## src/rtl/lifo_ctrl_pkg.sv

```systemverilog
// rtl/lifo_ctrl_pkg.sv - shared types for the two-port LIFO controller
package lifo_ctrl_pkg;

  typedef enum logic [1:0] {
    S_IDLE = 2'd0,
    S_EXEC = 2'd1,
    S_RESP = 2'd2
  } state_t;

  localparam logic OP_PUSH = 1'b0;
  localparam logic OP_POP  = 1'b1;

endpackage

```

## src/rtl/stack_mem_array.sv

```systemverilog
// rtl/stack_mem_array.sv - stack storage, one write port and one registered read port
module stack_mem_array #(
  parameter int DATA_W = 8,
  parameter int DEPTH  = 256,
  parameter int ADDR_W = $clog2(DEPTH)
) (
  input  logic              clk,
  input  logic              we,
  input  logic [ADDR_W-1:0] waddr,
  input  logic [DATA_W-1:0] wdata,
  input  logic              re,
  input  logic [ADDR_W-1:0] raddr,
  output logic [DATA_W-1:0] rdata
);

  logic [DATA_W-1:0] mem [DEPTH];

  // No reset: contents survive rst_n so the array can map onto plain RAM.
  always_ff @(posedge clk) begin
    if (we) begin
      mem[waddr] <= wdata;
    end
    if (re) begin
      rdata <= mem[raddr];
    end
  end

endmodule

```

## src/rtl/lifo_port_arbiter.sv

```systemverilog
// rtl/lifo_port_arbiter.sv - round-robin two-port front end for a shared LIFO stack
// Each op runs IDLE -> EXEC -> RESP; guarded ops skip EXEC and report err.
module lifo_port_arbiter
  import lifo_ctrl_pkg::*;
#(
  parameter int DATA_W = 8,
  parameter int DEPTH  = 256,
  parameter int ADDR_W = $clog2(DEPTH)
) (
  input  logic              clk,
  input  logic              rst_n,
  input  logic [1:0]        req,
  input  logic [1:0]        op,
  input  logic [DATA_W-1:0] wdata0,
  input  logic [DATA_W-1:0] wdata1,
  output logic [1:0]        done,
  output logic [1:0]        err,
  output logic [DATA_W-1:0] rdata,
  output logic [ADDR_W:0]   count,
  output logic              empty,
  output logic              full,
  output logic              busy
);

  localparam logic [ADDR_W:0] SP_FULL = (ADDR_W+1)'(DEPTH);

  state_t            state;
  state_t            state_nxt;
  logic [ADDR_W:0]   sp;
  logic              last_gnt;
  logic              gnt_id;
  logic              op_q;
  logic              err_q;
  logic [DATA_W-1:0] wdata_q;

  logic [1:0]        elig;
  logic              grant_any;
  logic              grant_id;
  logic              grant_op;
  logic              grant_err;

  logic              mem_we;
  logic              mem_re;
  logic [ADDR_W-1:0] mem_waddr;
  logic [ADDR_W-1:0] mem_raddr;
  logic [DATA_W-1:0] mem_rdata;

  assign count = sp;
  assign empty = (sp == '0);
  assign full  = (sp == SP_FULL);

  // A port whose done is still showing is not eligible, so it cannot be re-granted that cycle.
  always_comb begin
    elig      = req & ~done;
    grant_any = |elig;
    grant_id  = (elig == 2'b11) ? ~last_gnt : elig[1];
    grant_op  = grant_id ? op[1] : op[0];
    grant_err = (grant_op == OP_PUSH) ? full : empty;
  end

  always_ff @(posedge clk or negedge rst_n) begin
    if (!rst_n) begin
      state <= S_IDLE;
    end else begin
      state <= state_nxt;
    end
  end

  always_comb begin
    state_nxt = state;
    case (state)
      S_IDLE: begin
        if (grant_any) begin
          state_nxt = grant_err ? S_RESP : S_EXEC;
        end
      end
      S_EXEC:  state_nxt = S_RESP;
      S_RESP:  state_nxt = S_IDLE;
      default: state_nxt = S_IDLE;
    endcase
  end

  always_comb begin
    mem_we    = (state == S_EXEC) && (op_q == OP_PUSH);
    mem_re    = (state == S_EXEC) && (op_q == OP_POP);
    mem_waddr = sp[ADDR_W-1:0];
    mem_raddr = sp[ADDR_W-1:0] - 1'b1;
    busy      = (state != S_IDLE);
  end

  always_ff @(posedge clk or negedge rst_n) begin
    if (!rst_n) begin
      sp       <= '0;
      last_gnt <= 1'b1;
      gnt_id   <= 1'b0;
      op_q     <= OP_PUSH;
      err_q    <= 1'b0;
      wdata_q  <= '0;
      done     <= 2'b00;
      err      <= 2'b00;
      rdata    <= '0;
    end else begin
      done <= 2'b00;
      err  <= 2'b00;
      case (state)
        S_IDLE: begin
          if (grant_any) begin
            gnt_id   <= grant_id;
            op_q     <= grant_op;
            wdata_q  <= grant_id ? wdata1 : wdata0;
            last_gnt <= grant_id;
            err_q    <= grant_err;
          end
        end
        S_EXEC: begin
          sp <= (op_q == OP_PUSH) ? sp + 1'b1 : sp - 1'b1;
        end
        S_RESP: begin
          if ((op_q == OP_POP) && !err_q) begin
            rdata <= mem_rdata;
          end
          done[gnt_id] <= 1'b1;
          err[gnt_id]  <= err_q;
        end
        default: ;
      endcase
    end
  end

  stack_mem_array #(
    .DATA_W(DATA_W),
    .DEPTH (DEPTH),
    .ADDR_W(ADDR_W)
  ) u_mem (
    .clk  (clk),
    .we   (mem_we),
    .waddr(mem_waddr),
    .wdata(wdata_q),
    .re   (mem_re),
    .raddr(mem_raddr),
    .rdata(mem_rdata)
  );

endmodule

```

## config.mk

```make
export PLATFORM = ihp-sg13g2
export DESIGN_NAME = lifo_port_arbiter
export DESIGN_NICKNAME = d
export VERILOG_FILES = /design/src/rtl/lifo_ctrl_pkg.sv /design/src/rtl/stack_mem_array.sv /design/src/rtl/lifo_port_arbiter.sv
export SDC_FILE = /design/constraint.sdc
export NUM_CORES = 2
export LEC_CHECK = 0
export ABC_AREA = 1
export BUFFER_PORTS_ARGS = -buffer_cell sg13g2_buf_1
export CAP_MARGIN = 10
export CORE_UTILIZATION = 57
export DETAILED_ROUTE_END_ITERATION = 12
export HOLD_SLACK_MARGIN = 0.05
export PLACE_DENSITY = 0.81
export SYNTH_ARGS = -nofsm -noshare
export SYNTH_HDL_FRONTEND = slang
export SYNTH_HIERARCHICAL = 1
export SYNTH_SLANG_ARGS = --single-unit
```

## constraint.sdc

```tcl
create_clock -name clk -period 1.65 [get_ports clk]
set_input_delay 0.165 -clock clk [delete_from_list [all_inputs] [get_ports clk]]
set_output_delay 0.165 -clock clk [all_outputs]
set_load 0.005 [all_outputs]
```

======== Word-level counts from Yosys, hierarchy flattened ========
Memories as Yosys holds them, arrays and structs flattened. A register that Yosys moved wholly into a read port is not among the register bits.
Cells that the tools add are included.
storage, ports and cells
  logic and storage cells ................. 51
  memories kept ........................... 1
  memory bits (writable) .................. 2048
  input bits .............................. 22
  output and inout port bits .............. 24
  flip-flop bits (word level) ............. 35
operators by class
  add/subtract/negate cells ............... 3
  reduce and logical (&&, ||, !) cells .... 11
  equal/unequal tests ..................... 5
  multiplexer cells ....................... 14
  bitwise gates (word level) .............. 5
  magnitude comparators ................... 2
memory list
  memory     depth  bits a word  read ports  clocked after Yosys merged registers in  write ports  RTL line               RTL
  u_mem.mem  256    8            1           1                                        1            stack_mem_array.sv:16  logic [DATA_W-1:0] mem [DEPTH];
operator list
  kind                                                        number
  adder 9 x 1 -> 9 bit, second input constant                 1
  == test 9 bit, second input constant                        1
  logical NOT 9 bit                                           1
  two-way mux 9 bit                                           1
  subtractor 9 x 1 -> 9 bit, second input constant            1
  two-way mux 2 bit                                           4
  two-way mux 8 bit                                           1
  subtractor 8 x 1 -> 8 bit, second input constant            1
  two-way mux 1 bit                                           6
  AND 2 bit                                                   2
  == test 2 bit, second input constant                        2
  logical AND 1 bit                                           4
  case mux 2 bit (2 select lines)                             1
  AND reduction 2 bit                                         2
  == test 2 x 1 -> 1 bit, second input constant               1
  logical NOT 2 bit                                           1
  less-than comparator 1 x 2 -> 1 bit, second input constant  1
  != test 2 bit, second input constant                        1
  inverter 1 bit                                              2
  inverter 2 bit                                              1
  nonzero test 2 bit                                          1
  OR reduction 2 bit                                          1
  demux 1 bit (select 1 bit)                                  1
  >= comparator 1 bit, second input constant                  1
  logical NOT 1 bit                                           1

======== Longest topological paths before layout ========
  depth after elaboration ................. 9
  gate-level depth with buffers ........... 18
  gate-level depth less buffers ........... 16

======== By module ========
Netlist, hierarchy kept.
modules (own cells, without submodules)
  module             sequential area each (µm²)  cells each  area each (µm²)  instances
  stack_mem_array    100721.0                    12065       195478.0         1
  lifo_port_arbiter  1714.6                      204         3274.8           1

======== Worst setup path before layout ========
Ideal clock, no wire load.
  path type ............................... register to register
  start ................................... register sp[0], in the netlist count[0]
  end ..................................... register u_mem.rdata[7] (read register of u_mem.mem)
  stages on the path, launching flop included .. 17
  period minus slack after synthesis ...... 1614 ps
  slack ................................... 36 ps
  setup time .............................. 119 ps
  buffers on the path ..................... 5
  arrival ................................. 1495 ps
  required time ........................... 1531 ps
  cells stage by stage .................... dfrbpq_1 -> nor2_2 -> xor2_1 -> buf_16 -> buf_16 -> buf_16 -> buf_16 -> buf_16 -> nand3_1 -> nand3_1 -> nand3_1 -> nand3_1 -> nand3_1 -> nand3_1 -> nand3_1 -> nand3_1 -> nand2_1
between the ends
  word-level cells in the longest chain between the ends .. 1
RTL lines
  element                    RTL line                  RTL
  from (decl)                lifo_port_arbiter.sv:29   logic [ADDR_W:0] sp;
  from (signal assigned)     lifo_port_arbiter.sv:116  sp <= (op_q == OP_PUSH) ? sp + 1'b1 : sp - 1'b1;
  subtractor 8 x 1 -> 8 bit  lifo_port_arbiter.sv:87   mem_raddr = sp[ADDR_W-1:0] - 1'b1;
  named net mem_raddr[2]     lifo_port_arbiter.sv:45   logic [ADDR_W-1:0] mem_raddr;
  to (decl)                  stack_mem_array.sv:13     output logic [DATA_W-1:0] rdata
The timed path passes the listed nets, and every way through them passes these cells.
A chain may end at the register's enable or synchronous reset.

======== Worst setup path after layout ========
  start ................................... register sp[0], in the netlist count[0]
  end ..................................... register u_mem.rdata[6] (read register of u_mem.mem)
Same word-level chain as after synthesis.

==> key figures <==
Status
  – Status: complete, but fails checks
  – Failing checks: fanout limit, setup timing

Floorplan
  – Core area: 346000 um2
  – Tap cells: 0
  – Num ports: 46
  – Starting Density: 57.5%
  – FP Rows: 155
  – Die area: 391000 um2
  – Die H: 626 um
  – Width of the die: 626 um

Routing
  – DRC Markers: 0
  – Post-Route WL: 470000 um
  – Routed Antenna Nets: 0
  – 1st-pass router iterations: 5
  – Wirelength per Cell: 29.6 um
  – Routed Metal3 length: 197000 um
  – Routed via count: 98200
  – Wire length on Metal2: 225000 um
  – Starting DRT DRC Count: 8682
  – Vias/cell: 6.18
  – WL Metal4: 46900 um

Critical path
  – Critical Path Start Type: register
  – Critical Path Fanout Max: 8
  – CP Class: register to register
  – CP required: 1990 ps
  – Capturing element type of the critical path: register
  – Critical Path AT: 2830 ps

GRT
  – Grt total ovfl: 0
  – Vias in the first global route: 91700
  – Tot GR Track Use: 14.4%
  – Largest net degree at the start of global routing: 17
  – First-pass GRT wire length: 673000 um
  – Initial antenna violation count: 2

Final layout
  – Nets: 15900
  – Final Core Density: 69.3%
  – Share of layout cells above drive strength 1: 12.6%
  – Combined flip-flop and latch cell area: 102000 um2
  – Multi-input gate area: 71600 um2
  – Non-Filler Instances: 15900
  – Area Overhead vs Synth: 20.5%
  – Fillers: 15000

Timing
  – RSZ-0062 raised after global routing: yes
  – Final setup violating endpoints: 508
  – Fin. max-slew vios: 0
  – Final hold vios: 0
  – Worst setup margin: -847 ps
  – Fin crit share: 151%
  – Worst slew margin: 78.6%
  – TNS Setup: -24200 ps
  – Tmin final: 2500 ps
  – Actual slew at the worst max-slew pin: 538 ps
  – Max-fanout violation count: 2
  – Skew final: 19.0 ps
  – Achievable Freq: 401 MHz

Clock tree
  – TritonCTS clock tree: done
  – Clock Sink Count: 2091
  – Root Buffer: buf_16
  – Bufs on Longest Clock Path: 4
  – CTS H-tree depth: 6
  – CTS buffer count: 343
  – Clock Latency Late Sink: 470 ps
  – Clock slew at reported path FFs: 30 ps

Place
  – DP Wirelength: 336000 um
  – Cell total after placement: 15400
  – I/O Buffers: 45
  – Place WS: -902 ps
  – GP Congestion: 0.499

Logic synthesis
  – Synth Instances: 12300
  – Synthesized cell area: 199000 um2
  – Yosys reg bits: 2091
  – Synth warn: 4
  – Register area share after synthesis: 51.5%
  – Syn_area_per_cell: 16.2 um2
  – Synth cell types: 31

Power
  – Total power: 207 mW
  – Pwr dens: 866 nW/um2
  – Leakage power total: 8500 nW
  – Max VDD drop: 36200 uV

Min path
  – Worst Hold Class: register to register

Run
  – Maxcap violations: 0
[synth_stat cells, drive strengths merged]
master / n / area [um2]
or2: 1 / 9.07
buf: 1295 / 23100
nor3: 52 / 472
a21o: 3 / 38.1
nor2: 223 / 1640
nand4: 1 / 10.9
nor2b: 2 / 18.1
inv: 416 / 2340
xor2: 6 / 87.1
a21oi: 361 / 3290
nand2b: 473 / 4290
a22oi: 6 / 65.1
mux2: 8 / 145
xnor2: 12 / 174
o21ai: 2368 / 21500
nand3b: 90 / 1140
dfrbpq: 2091 / 102000
nand2: 3410 / 24800
tiehi: 1 / 7.26
nand3: 1450 / 13200
[timing repair]
item                                    CTS  global route
resized for setup                       141           434
setup buffers                            31            79
endpoints found under the hold margin    22             3
hold buffers                             24             1
setup endpoints to repair              1464          1840
pin swaps                                84            97
[report_power, final]
group / switching, mW / total, mW / internal [mW]
combinational: 50.1 / 84.4 / 34.3
sequential: 1.40 / 74.9 / 73.5
clock: 16.2 / 48.1 / 31.9
total: 67.7 / 207 / 140
[worst paths after layout]
path	from	to	slack, ps	depth (start not counted)
hold / removal	u_mem/mem[181][7]	u_mem/mem[181][7]	280	2
setup / recovery	count[0]	u_mem/rdata[6]	-850	21
max in group asynchronous	rst_n	wdata_q[1]	790	4
min in group asynchronous	rst_n	gnt_id	360	2
setup reg to reg	count[0]	u_mem/rdata[6]	-850	21
hold reg to reg	u_mem/mem[181][7]	u_mem/mem[181][7]	280	2
[cells by family (layout without fill, tap and decap cells)]
| kind of cell | after synthesis | in the layout | synth area share (%) |
|---|---|---|---|
| other cells | 1 | 2058 | 0.00365 |
| flops | 2091 | 2091 | 51.5 |
| simple gates | 5702 | 5702 | 22.9 |
| xor+xnor | 18 | 18 | 0.131 |
| buf+inv | 1711 | 3281 | 12.8 |
| mux | 8 | 8 | 0.0730 |
| compound gates | 2738 | 2738 | 12.5 |
[per-layer routing]
layer / track usage, % / vias up / part of all wire, %
Metal1: - / 47200 / -
Metal2: 35.1 / 45100 / 48
Metal3: 22.4 / 5674 / 42
Metal4: 1.23 / 141 / 10
Metal5: 0.0588 / - / 0.42
[critical path, cell delays in order, from the launching register on]
cell	delay (ps)
dfrbpq_2	190
nor2_2	80
xor2_1	160
buf_2	160
buf_16	110
buf_16	80
inv_16	40
buf_8	90
buf_8	100
buf_2	130
buf_1	120
nand2_1	60
nand3_1	120
nand3_1	80
nand3_1	160
nand3_1	90
nand3_1	90
nand3_1	80
buf_4	110
nand3_1	140
nand3_1	100
nand2_1	50
[sequential cells by signal, summed over array words and instances, names as in the netlist]
signal,cells
err_q,1
err,2
rdata,8
wdata_q,8
done,2
u_mem/mem,2048
op_q,1
last_gnt,1
gnt_id,1
state,2
u_mem/rdata,8
count,9
[cell usage in the layout (no fill, tap or decap), drive strengths merged]
cell	n
nor2	223
nand4	1
xnor2	12
dlygate4sd3	24
nand3b	90
tiehi	2056
nand2	3410
xor2	6
nor3	52
a22oi	6
o21ai	2368
buf	2840
nand3	1450
nand2b	473
mux2	8
a21o	3
antennanp	2
nor2b	2
a21oi	361
dfrbpq	2091
or2	1
inv	417
[stage by stage]
| step | hold slack [ps] | instance area (um2) |
|---|---|---|
| after CTS | 125 | 236000 |
| after global routing | 117 | 239000 |
| final | 284 | 239000 |
| after global placement | 274 | 218000 |
| after floorplan | 257 | 214000 |
| after detailed placement | 275 | 219000 |
[area by class of cell]
type	instances	share of cell area [%]
clock inverter	1	0.00303
antenna	2	0.00455
timing repair buffer	2502	13.3
tie	2056	6.23
clock buffer	362	6.85
sequential	2091	42.8
multi-input combinational	8466	29.9
inverter	416	0.978
(Power assumes the default switching activity.)
